==> config.mk <==
export PLATFORM = asap7
export DESIGN_NAME = mem_access_stage
export DESIGN_NICKNAME = d
export VERILOG_FILES = /design/src/rtl/mem_access_stage.sv
export SDC_FILE = /design/constraint.sdc
export NUM_CORES = 1
export LEC_CHECK = 0
export ABC_AREA = 1
export BUFFER_PORTS_ARGS = -buffer_cell BUFx2_ASAP7_75t_R
export CELL_PAD_IN_SITES_DETAIL_PLACEMENT = 1
export CELL_PAD_IN_SITES_GLOBAL_PLACEMENT = 1
export CORE_MARGIN = 0.75
export CORE_UTILIZATION = 39
export CORNER = BC
export CTS_CLUSTER_DIAMETER = 40
export DETAILED_ROUTE_END_ITERATION = 8
export GPL_TIMING_DRIVEN = 0
export PLACE_DENSITY_LB_ADDON = 0.1
export SYNTH_ARGS = -nofsm -noshare
export SYNTH_HDL_FRONTEND = slang
export SYNTH_SLANG_ARGS = --single-unit
export TNS_END_PERCENT = 5
==> constraint.sdc <==
# times in ps, capacitances in fF
create_clock -name clk -period 230 [get_ports clk]
set_input_delay 46 -clock clk [delete_from_list [all_inputs] [get_ports clk]]
set_output_delay 46 -clock clk [all_outputs]
set_load 5 [all_outputs]
==> src/rtl/mem_access_stage.sv <==
// Memory-access pipeline stage.
// Performs loads and stores against a data memory that answers with a
// one-cycle dmem_ack pulse. The stage also resolves branches and jumps, and
// holds the MEM/WB pipeline register.
//
// Handshake: dmem_req is high exactly while the FSM is in ACCESS. During that
// time dmem_addr, dmem_we and dmem_wdata stay constant. The memory completes
// the request with a single-cycle dmem_ack, and dmem_rdata is valid in that
// same cycle. Any ack that arrives outside ACCESS has no effect.
// While mem_stall is high, upstream stages must hold their EX/MEM values.
// That is why the EX/MEM fields are still valid when the ack arrives.
module mem_access_stage #(
  parameter int TIMEOUT_CYCLES = 15
) (
  input  logic        clk,
  input  logic        rst,
  input  logic [31:0] pc_mem,
  input  logic [31:0] alu_result_mem,
  input  logic [31:0] reg2_data_mem,
  input  logic        zero_mem,
  input  logic        branch_flag_mem,
  input  logic        jump_flag_mem,
  input  logic [4:0]  write_reg_addr_mem,
  input  logic        mem_to_reg_flag_mem,
  input  logic        reg_write_flag_mem,
  input  logic        mem_read_flag_mem,
  input  logic        mem_write_flag_mem,
  output logic        dmem_req,
  output logic        dmem_we,
  output logic [31:0] dmem_addr,
  output logic [31:0] dmem_wdata,
  input  logic        dmem_ack,
  input  logic [31:0] dmem_rdata,
  output logic        mem_stall,
  output logic        pc_src,
  output logic        mem_err,
  output logic [31:0] pc_wb,
  output logic [31:0] alu_result_wb,
  output logic [31:0] read_data_wb,
  output logic [4:0]  write_reg_addr_wb,
  output logic        mem_to_reg_flag_wb,
  output logic        reg_write_flag_wb,
  output logic        fsm_state
);

  typedef enum logic {IDLE = 1'b0, ACCESS = 1'b1} state_t;

  localparam logic [7:0] TMO_LAST = 8'(TIMEOUT_CYCLES - 1);

  state_t      state, state_nxt;
  logic [7:0]  wait_cnt;
  logic        access, aligned, timeout;
  logic        stall_c, start_c, set_err_c, cnt_inc_c, wb_load_c, finish_c;
  logic [31:0] wb_rdata_c;

  assign access    = mem_read_flag_mem | mem_write_flag_mem;
  assign aligned   = (alu_result_mem[1:0] == 2'b00);
  assign timeout   = (state == ACCESS) && !dmem_ack && (wait_cnt == TMO_LAST);
  assign dmem_req  = (state == ACCESS);
  assign fsm_state = (state == ACCESS);
  // Stall is forced low while reset is asserted.
  assign mem_stall = rst & stall_c;

  // Branch/jump redirect, purely combinational.
  assign pc_src = (branch_flag_mem & zero_mem) | jump_flag_mem;

  // Next-state and per-cycle control decisions.
  always_comb begin
    state_nxt  = state;
    stall_c    = 1'b0;
    start_c    = 1'b0;
    set_err_c  = 1'b0;
    cnt_inc_c  = 1'b0;
    wb_load_c  = 1'b0;
    finish_c   = 1'b0;
    wb_rdata_c = 32'd0;
    case (state)
      IDLE: begin
        if (access && aligned) begin
          stall_c   = 1'b1;
          start_c   = 1'b1;
          state_nxt = ACCESS;
        end else if (access) begin
          set_err_c = 1'b1;
        end else begin
          wb_load_c = 1'b1;
        end
      end
      ACCESS: begin
        if (dmem_ack) begin
          // A combined read+write is a store, so no load data is returned.
          wb_load_c  = 1'b1;
          wb_rdata_c = dmem_we ? 32'd0 : dmem_rdata;
          finish_c   = 1'b1;
          state_nxt  = IDLE;
        end else if (timeout) begin
          set_err_c = 1'b1;
          finish_c  = 1'b1;
          state_nxt = IDLE;
        end else begin
          stall_c   = 1'b1;
          cnt_inc_c = 1'b1;
        end
      end
      default: state_nxt = IDLE;
    endcase
  end

  // State register.
  always_ff @(posedge clk or negedge rst) begin
    if (!rst) state <= IDLE;
    else      state <= state_nxt;
  end

  // Wait counter: cleared when a request starts, counts cycles without ack.
  always_ff @(posedge clk or negedge rst) begin
    if (!rst)           wait_cnt <= 8'd0;
    else if (start_c)   wait_cnt <= 8'd0;
    else if (cnt_inc_c) wait_cnt <= wait_cnt + 8'd1;
  end

  // Request attributes are captured once and then held for the whole access.
  always_ff @(posedge clk or negedge rst) begin
    if (!rst) begin
      dmem_we    <= 1'b0;
      dmem_addr  <= 32'd0;
      dmem_wdata <= 32'd0;
    end else if (start_c) begin
      dmem_we    <= mem_write_flag_mem;
      dmem_addr  <= alu_result_mem;
      dmem_wdata <= reg2_data_mem;
    end else if (finish_c) begin
      dmem_we    <= 1'b0;
    end
  end

  // Sticky error: set by a misaligned access or a timeout, cleared only by reset.
  always_ff @(posedge clk or negedge rst) begin
    if (!rst)           mem_err <= 1'b0;
    else if (set_err_c) mem_err <= 1'b1;
  end

  // MEM/WB register: either takes the EX/MEM fields or loads an all-zero bubble.
  always_ff @(posedge clk or negedge rst) begin
    if (!rst) begin
      pc_wb              <= 32'd0;
      alu_result_wb      <= 32'd0;
      read_data_wb       <= 32'd0;
      write_reg_addr_wb  <= 5'd0;
      mem_to_reg_flag_wb <= 1'b0;
      reg_write_flag_wb  <= 1'b0;
    end else if (wb_load_c) begin
      pc_wb              <= pc_mem;
      alu_result_wb      <= alu_result_mem;
      read_data_wb       <= wb_rdata_c;
      write_reg_addr_wb  <= write_reg_addr_mem;
      mem_to_reg_flag_wb <= mem_to_reg_flag_mem;
      reg_write_flag_wb  <= reg_write_flag_mem;
    end else begin
      pc_wb              <= 32'd0;
      alu_result_wb      <= 32'd0;
      read_data_wb       <= 32'd0;
      write_reg_addr_wb  <= 5'd0;
      mem_to_reg_flag_wb <= 1'b0;
      reg_write_flag_wb  <= 1'b0;
    end
  end

endmodule

### After elaboration in Yosys (flattened, before gate mapping)

Cells that the tools add are included.

| storage, ports and cells | value |
|---|---|
| register bits | 178 |
| bits of input ports | 143 |
| logic and storage cells | 56 |

| operators by class | value |
|---|---|
| add/subtract/negate cells | 1 |
| equality and inequality tests | 1 |
| muxes and demuxes | 30 |
| bitwise operators | 5 |
| reduce and logical (&&, ||, !) cells | 7 |

Operators with widths:

| cell | number |
|---|---|
| two-way mux 32 bit | 6 |
| two-way mux 1 bit | 18 |
| two-way mux 8 bit | 2 |
| adder 8 x 1 -> 8 bit, second input constant | 1 |
| equality test 8 x 4 -> 1 bit, second input constant | 1 |
| one-hot mux 1 bit (2 select lines) | 3 |
| two-way mux 5 bit | 1 |
| nonzero test 2 bit | 2 |
| logical AND 1 bit | 3 |
| bitwise AND 1 bit | 2 |
| logical NOT 2 bit | 1 |
| bitwise OR 1 bit | 2 |
| logical NOT 1 bit | 1 |
| inverter 1 bit | 1 |

### Logic depth before layout (Yosys ltp)

Gate-level depths: netlist of the first run.

| logic depth | value |
|---|---|
| word-level depth | 8 |
| gate-level depth with buffers | 8 |
| gate-level depth less buffers | 8 |

### Worst setup path after synthesis of the first run

No wires, ideal clock.

| path | value |
|---|---|
| path type | register -> output |
| from | register state, in the netlist dmem_req |
| to | output mem_stall |
| arrival | 172.6 ps |
| data required time | 184.0 ps |
| setup slack | 11.4 ps |
| cell stages (with the launch flop) | 8 |
| path buffers | 0 |
| path through | DFFASRHQNx1 INVx3 NAND2x2 INVx2 OAI21x1 AND2x2 INVx2 AND2x4 |

| between the ends | value |
|---|---|
| longest elaborated chain between the ends | 6 |

RTL lines:

| element | line | RTL |
|---|---|---|
| start: declaration | 50 | `state_t state, state_nxt;` |
| start signal: assignment | 112 | `else state <= state_nxt;` |
| logical AND 1 bit (2 in a row) | 58 | `assign timeout = (state == ACCESS) && !dmem_ack && (wait_cnt == TMO_LAST);` |
| two-way mux 1 bit | 96 | `end else if (timeout) begin` |
| two-way mux 1 bit | 90 | `if (dmem_ack) begin` |
| one-hot mux 1 bit (2 select lines) * | 77 | `case (state)` |
| via stall_c | 53 | `logic stall_c, start_c, set_err_c, cnt_inc_c, wb_load_c, finish_c;` |
| bitwise AND 1 bit * | 62 | `assign mem_stall = rst & stall_c;` |
| end: declaration | 34 | `output logic mem_stall,` |

The timed path passes the listed nets; every way through them passes the cells marked *.

### Worst setup path after layout of the first run

| path | value |
|---|---|
| from | input rst |
| to | output mem_stall |

| between the ends | value |
|---|---|
| longest elaborated chain between the ends | 1 |

RTL lines:

| element | line | RTL |
|---|---|---|
| start: declaration | 16 | `input logic rst,` |
| bitwise AND 1 bit | 62 |  |

Every way passes these cells.

==> summary.txt, run 1 <==
Root Driver - BUFx4
CTS tree - built
Grt M2 use - 21.9%
Largest net degree at the start of global routing - 72
Reg power frac - 36.6%
Initial Util - 39.3%
# DRC - 0
Inst Count DP - 1,289
Die Height - 17.8 µm
WL/cell - 1.87 µm
Warnings from Yosys - 1
Area contributors post-synth - DFFASRHQNx1, INVx1, NOR2x1
Setup TNS Final - -35.4 ps
Max clock buf depth - 2
CTS Buf Count - 17
# clock sinks - 178
Sequential element share of the synthesized area - 65.2%
Int Power - 1.96 mW
Area Growth Syn to Fin - 51.7%
Violated checks - setup timing
Final total power - 3.10 mW
Final ANT Viol Nets - 0
Leak - 71.0 nW
Peak VDD IR - 9.35 mV
Global route total overflow - 0
Full die area - 317 µm²
Fin crit period - 261 ps
Max-Cap Viols - 0
Required @ worst endpoint - 184 ps
Final setup viols - 2
Routed via count - 8,387
Reg clk slew, reported paths - 17 ps
Logic pwr share - 31.8%
Num rows - 60
Drt initial violations - 132
PwrDens - 19,700 nW/µm²
Net Sw Power - 1.14 mW
Clk Latency, worst-skew pair - 65 ps
Cell Area, Placed - 139 µm²
First-pass iteration count of the detailed router - 4
I/O pin count - 316
Top Usage Layer GRT - M3
Fin cells - 1,488
Fmax - 3830 MHz
Slew Viols, Final - 0
Seq cells post-synth - 178
Synth Cell Area - 104 µm²
GRT M3 Usage - 22.4%
Status - finished, violations left
Fin. Hold Viols - 0
PnR worst setup slack - -30.9 ps
Die W - 17.8 µm
Ratio of cells with drive above 1 in the final layout - 43.3%
Worst-path maximum fanout - 66
Most common cell after layout, fill and taps aside - BUFx2
Arr. time, crit path - 215 ps
Final instance area - 157 µm²
CORE AREA - 263 µm²
Flop-to-flop setup slack - 38 ps
Worst-margin pin slew - 146 ps
Yosys cell types - 23
Routability congestion estimate from global placement - 0.564
Fin Clk Skew - 5.39 ps
RSZ-0062 raised after global routing - true
Crit path launch type - primary input
Tightest Hold Check Type - in -> reg
Place WS - -14.5 ps
Clock power share - 31.6%
Tcrit/Tclk final - 113%
H-tree Lvls - 4
Switching part of the total - 36.7%
Detailed Route WL - 2.78 mm
Setup CP Type - in -> out
M4 Use GR - 4.04%
Final nets - 1,499
First-pass GRT wire length - 4.28 mm
Vias in the first global route - 8,564
Rel. slew slack - 54.5%
Top cell type's share of synthesized area - 65.2%
Port Buf Inserts - 315
Dominant cell type by area after synthesis - DFFASRHQNx1
Cell count after synthesis - 674
Tot GR Track Use - 10.6%
Synth Area per Inst - 0.154 µm²
Drt via density - 5.64
Most frequent cells in the layout - BUFx2, INVx1, DFFASRHQNx1, TIEHIx1, NOR2x1
Critical Path End Type - primary output
# diodes - 0
Post-DP HPWL - 1.95 mm
==> routing by layer <==
| metal | up-vias | part of all wire [%] | wire, µm |
|---|---|---|---|
| M7 | - | 0 | 0 |
| M6 | 0 | 0 | 0 |
| M5 | 6 | 6.0 | 166 |
| M4 | 210 | 9.6 | 266 |
| M3 | 546 | 50 | 1390 |
| M2 | 4467 | 34 | 954 |
| M1 | 3158 | - | - |
==> power groups by stage <==
stage | registers [mW] | clock network (mW) | logic (mW)
after floorplan | 1.14 | 0 | 0.603
after global placement | 1.16 | 0 | 0.891
after detailed placement | 1.16 | 0 | 0.905
after CTS | 1.13 | 0.988 | 0.976
after global routing | 1.14 | 1.02 | 1.03
final | 1.13 | 0.977 | 0.986
==> worst paths after layout <==
path / from / end / cells after the start
worst min-delay path: pc_mem[30] / pc_wb[30] / 3
max in group asynchronous: rst / pc_wb[16] / 4
min in group asynchronous: rst / dmem_addr[5] / 3
worst min register to register: wait_cnt[3] / wait_cnt[3] / 1
worst max register to register: dmem_req / read_data_wb[28] / 7
worst max-delay path: rst / mem_stall / 6
==> synth_stat cells, drive strengths merged <==
cell type	instances
OR3	1
AND3	73
TIEHI	1
NAND2	11
AOI21	4
NAND3	3
NOR2	75
OAI21	7
AO221	1
OA21	2
BUF	32
DFFASRHQN	178
AO21	64
AND2	35
INV	185
OR2	1
NOR3	1
==> worst max-delay path: stages <==
cell,delay [ps]
BUFx4,16
BUFx2,17
BUFx16f,19
BUFx16f,32
AND2x4,27
BUFx6f,14
==> cells by family (layout without fill, tap and decap cells) <==
family	count (synthesis)	in the layout	share of synthesized area (%)
buffers and inverters	217	734	10.5
AND/OR/NAND/NOR	200	200	17.3
flip-flops	178	178	65.2
AO/OA/AOI/OAI	78	78	6.98
other	1	178	0.0422
==> flip-flops by register name, summed over array words and instances (netlist names) <==
name and count:
dmem_we 1, dmem_req 1, read_data_wb 32, mem_to_reg_flag_wb 1, reg_write_flag_wb 1, mem_err 1
wait_cnt 8, write_reg_addr_wb 5, dmem_addr 32, pc_wb 32, alu_result_wb 32, dmem_wdata 32
==> final cells by class <==
cell class / count / area, µm²
Tie cell: 178 / 7.79
Buffer: 32 / 2.74
Timing Repair Buffer: 486 / 36.6
Tap cell: 120 / 3.50
Inverter: 185 / 8.19
Sequential cell: 178 / 67.5
Fill cell: 2071 / 106
Clock inverter: 11 / 1.78
Multi-Input combinational cell: 278 / 25.1
Clock buffer: 20 / 3.85
==> metrics by stage <==
| step | hold slack, ps | util (%) |
|---|---|---|
| global placement | 39.9 | 52.3 |
| global route | -0.568 | 59.7 |
| floorplan | 29.1 | - |
| finish | 1.81 | 59.7 |
| detailed placement | 40.2 | 52.7 |
| CTS | 0.184 | 59.1 |
==> what timing repair did <==
| action | 4_1_cts | 5_1_grt |
|---|---|---|
| endpoints found under the hold margin | 171 | 16 |
| pin swaps | 1 | 1 |
| hold buffers | 140 | 16 |
| resized for setup | 3 | 9 |
| endpoints found under the setup margin | 1 | 2 |
| setup buffers | 10 | 2 |
Power figures use the tool's default switching activity.
==> inputs of run 2 (changes only) <==
- REMOVE_ABC_BUFFERS: not set -> 1
==> run 2 against run 1 <==
- the run still ends with setup timing unresolved
- power grew 0.68%
- register-to-register slack lost 46 ps
- worst setup slack gained 3.8 ps
==> summary.txt, run 2 (synthesis gave the netlist of run 1 again) <==
Status - finished, violations left
PnR worst setup slack - -27.1 ps
Leak - 69.5 nW
Fin. Hold Viols - 0
Final setup viols - 38
Rel. slew slack - 35.4%
I/O pin count - 316
Tcrit/Tclk final - 112%
Most frequent cells in the layout - BUFx2, INVx1, DFFASRHQNx1, TIEHIx1, NOR2x1
Clock power share - 32.4%
Worst-path maximum fanout - 3
Drt initial violations - 106
Final ANT Viol Nets - 0
Slew Viols, Final - 0
Wire length on M2 - 979 µm
Full die area - 317 µm²
Peak VDD IR - 7.71 mV
Max-Cap Viols - 0
Fmax - 3890 MHz
Max clock buf depth - 2
Area Growth Syn to Fin - 49.9%
Worst-margin pin slew - 207 ps
Int Power - 1.96 mW
Most common cell after layout, fill and taps aside - BUFx2
Setup CP Type - reg -> out
Routed via count - 8,285
CTS tree - built
Ratio of cells with drive above 1 in the final layout - 41.7%
Net Sw Power - 1.16 mW
Largest net degree at the start of global routing - 75
Fin Hold WS - 2.69 ps
# clock sinks - 178
Fin cells - 1,452
Num rows - 60
Switching part of the total - 37.3%
Vias in the first global route - 8,240
Post-DP HPWL - 1.79 mm
Reg clk slew, reported paths - 15 ps
Critical Path End Type - primary output
First-pass GRT wire length - 4.24 mm
Final nets - 1,462
Tightest Hold Check Type - in -> reg
Cell Area, Placed - 137 µm²
Port Buf Inserts - 315
DR WL M3 - 1.36 mm
Arr. time, crit path - 211 ps
PwrDens - 20,100 nW/µm²
Die Height - 17.8 µm
Inst Count DP - 1,262
Logic pwr share - 31.1%
First-pass iteration count of the detailed router - 4
Root Driver - BUFx4
WL M4 - 327 µm
Global route total overflow - 0
Required @ worst endpoint - 184 ps
RSZ-0062 raised after global routing - true
Final Core Density - 59.0%
Place WS - -111 ps
CTS Buf Count - 17
Drt via density - 5.71
CORE AREA - 263 µm²
Final total power - 3.12 mW
WL/cell - 1.92 µm
Reg power frac - 36.5%
Initial Util - 39.3%
Detailed Route WL - 2.78 mm
Violated checks - setup timing
Crit path launch type - flip-flop
Die W - 17.8 µm
Fin crit period - 257 ps
# DRC - 0
Tot GR Track Use - 10.4%
Setup TNS Final - -161 ps
# diodes - 0
Final instance area - 155 µm²
Routability congestion estimate from global placement - 0.531
Clk Latency, worst-skew pair - 63 ps
Fin Clk Skew - 4.33 ps
H-tree Lvls - 4
-- run 2: final cells by class --
class                           instances  area [µm²]
Tap cell                              120        3.50
Tie cell                              178        7.79
Fill cell                            2039         108
Clock buffer                           20        3.85
Sequential cell                       178        67.5
Timing Repair Buffer                  477        36.6
Inverter                              185        8.21
Multi-Input combinational cell        282        25.6
Clock inverter                         12        2.20
-- run 2: critical path, cell delays in order (launching register included) --
cell and delay [ps]:
DFFASRHQNx1 50, NOR2x1 18, NAND3x1 18, OAI21x1 11, AND2x2 18, INVx2 6
AND2x4 14, BUFx6f 13
-- run 2: path summary, 6_finish.rpt --
check | end | start | slack, ps | cells past startpoint
min reg2reg | wait_cnt[3] | wait_cnt[3] | 40 | 1
max in group asynchronous | dmem_addr[27] | rst | 158 | 3
min | pc_wb[18] | pc_mem[18] | 3 | 3
min in group asynchronous | dmem_wdata[25] | rst | 5 | 2
max | mem_stall | wait_cnt[2] | -27 | 7
max reg2reg | alu_result_wb[1] | dmem_req | -8 | 6
-- run 2: timing repair --
| item | 4_1_cts | 5_1_grt |
|---|---|---|
| endpoints found under the hold margin | 166 | 21 |
| endpoints found under the setup margin | 66 | 45 |
| setup buffers | 8 | 4 |
| pin swaps | 3 | 3 |
| resized for setup | 5 | 5 |
| hold buffers | 136 | 6 |
| cloned | 4 | 1 |
-- run 2: per-layer routing --
metal | up-vias | global-route usage (%) | share of wire [%]
M1 | 3090 | - | -
M6 | 0 | 0 | 0
M2 | 4429 | 22.7 | 35
M4 | 176 | 4.29 | 12
M7 | - | 0 | 0
M3 | 590 | 21.3 | 49
M5 | 0 | 3.11 | 4.0
-- run 2: power groups by stage --
stage	Combinational [mW]	Clock (mW)	Sequential, mW
floorplan	0.613	0	1.14
global placement	0.914	0	1.16
detailed placement	0.901	0	1.16
CTS	0.966	1.02	1.14
global route	1.01	1.06	1.15
finish	0.970	1.01	1.14
==> inputs of run 3 (changes only) <==
- CORE_ASPECT_RATIO: not set -> 1.25
==> run 3 against run 2 <==
- the run still ends with setup timing unresolved
- largest power group unchanged
- clock skew fell by 0.43 ps
- final cell count increased by 1.4%
- critical path type unchanged
- worst setup slack worse by 2.5 ps
==> summary.txt, run 3 (synthesis gave the netlist of run 1 again) <==
WL/cell - 1.89 µm
Fin Clk Skew - 3.89 ps
Ratio of cells with drive above 1 in the final layout - 42.1%
I/O pin count - 316
R2R Path End - pc_wb[15]
Num rows - 67
R2R Path Start - dmem_req
Fmax - 3850 MHz
Die W - 16.1 µm
Clk Latency, worst-skew pair - 63 ps
Final nets - 1,471
Status - finished, violations left
Vias in the first global route - 8,162
CTS Buf Count - 17
Drt initial violations - 158
Reg2reg path depth - 5
PwrDens - 19,700 nW/µm²
Initial Util - 39.4%
Seq. cell area - 67.5 µm²
Rel. slew slack - 34.1%
Most frequent cells in the layout - BUFx2, INVx1, DFFASRHQNx1, TIEHIx1
Fill cells - 2,020
Arr. time, crit path - 214 ps
Area Growth Syn to Fin - 50.0%
Required @ worst endpoint - 184 ps
Drt via density - 5.56
Max-Cap Viols - 0
CTS tree - built
Leak - 70.1 nW
Max clock buf depth - 2
Footprint of the multi-input gates - 25.5 µm²
Routed via count - 8,191
Worst-path maximum fanout - 2
Tot GR Track Use - 10.7%
Fin crit period - 260 ps
Worst-margin pin slew - 211 ps
Flop-to-flop setup slack - 0.3 ps
Post-DP HPWL - 1.85 mm
WL M4 - 342 µm
Full die area - 317 µm²
Fin. Hold Viols - 0
Tcrit/Tclk final - 113%
H-tree Lvls - 4
Setup TNS Final - -29.6 ps
Final ANT Viol Nets - 0
First-pass GRT wire length - 4.26 mm
Global route total overflow - 0
Final setup viols - 1
Tightest Hold Check Type - in -> async
Detailed Route WL - 2.79 mm
PnR worst setup slack - -29.6 ps
Violated checks - setup timing
Critical Path End Type - primary output
# DRC - 0
Port Buf Inserts - 315
Final Core Density - 59.1%
# clock sinks - 178
Routability congestion estimate from global placement - 0.531
Slew Viols, Final - 0
Wire length on M2 - 956 µm
First-pass iteration count of the detailed router - 2
DR WL M3 - 1.35 mm
RSZ-0062 raised after global routing - true
Setup CP Type - reg -> out
Largest net degree at the start of global routing - 71
Root Driver - BUFx4
Reg clk slew, reported paths - 13 ps
Crit path launch type - flip-flop
Peak VDD IR - 6.12 mV
# diodes - 0
CORE AREA - 263 µm²
Most common cell after layout, fill and taps aside - BUFx2
Die Height - 19.7 µm
-- run 3: cell types whose count changed in the layout (fill, tap and decap cells not counted), sizes merged --
cell and delta:
NOR2 -1, OAI21 -1, BUF +13, CKINVDC -4
-- run 3: per-layer routing --
layer  share of wire, %  track usage (%)  vias to the layer above
M2                   34             22.5                     4368
M3                   48             21.5                      559
M5                  5.3             3.49                        0
M6                    0                0                        0
M1                    -                -                     3103
M4                   12             5.00                      161
M7                    0                0                        -
-- run 3: layout make-up --
| type | count | area share, % |
|---|---|---|
| flip-flops and latches | 178 | 43.4 |
| repair buffers | 488 | 24.2 |
| multi-input cells | 280 | 16.4 |
| inverters | 185 | 5.34 |
| tie cells | 178 | 5.01 |
| clock buffers | 22 | 2.64 |
| well taps | 134 | 2.52 |
| clock inverters | 8 | 0.422 |
-- run 3: worst max-delay path by stage --
stage	endpoint	startpoint	slack (ps)	cells past startpoint
floorplan	mem_stall	mem_read_flag_mem	-514	6
global placement	mem_stall	mem_write_flag_mem	-766	8
detailed placement	mem_stall	mem_write_flag_mem	-91	9
CTS	mem_stall	dmem_req	-31	9
global route	mem_stall	dmem_req	-39	9
finish	mem_stall	dmem_req	-30	9
-- run 3: power by group --
part,internal [mW],switching (mW)
Combinational,0.412,0.566
Sequential,1.04,0.0961
Clock,0.509,0.436
-- run 3: per-stage QoR --
step / instances / setup WS, ps / cell area (µm²) / hold WS (ps) / power, mW
floorplan: 819 / -514 / 109 / 29.1 / 1.76
global placement: 1268 / -766 / 135 / 40.4 / 2.07
detailed placement: 1277 / -91.4 / 138 / 40.2 / 2.06
CTS: 1459 / -31.3 / 155 / 0.205 / 3.07
global route: 1473 / -39.2 / 155 / -1.81 / 3.16
finish: 1473 / -29.6 / 155 / 1.81 / 3.06
-- run 3: critical path, stage by stage (launching register included) --
cell,delay (ps)
DFFASRHQNx1,46
BUFx3,20
INVx4,6
NAND2x2,8
INVx2,9
OAI21x1,11
AND2x4,17
INVx3,5
AND2x4,13
BUFx6f,13
-- run 3: what timing repair did --
item / CTS / global route
endpoints found under the setup margin: 55 / 49
gates resized for setup: 12 / 5
hold buffers: 138 / 13
hold endpoints to repair: 183 / 14
setup buffers: 11 / 3
gates cloned: 3 / 0
pin swaps: 3 / 1
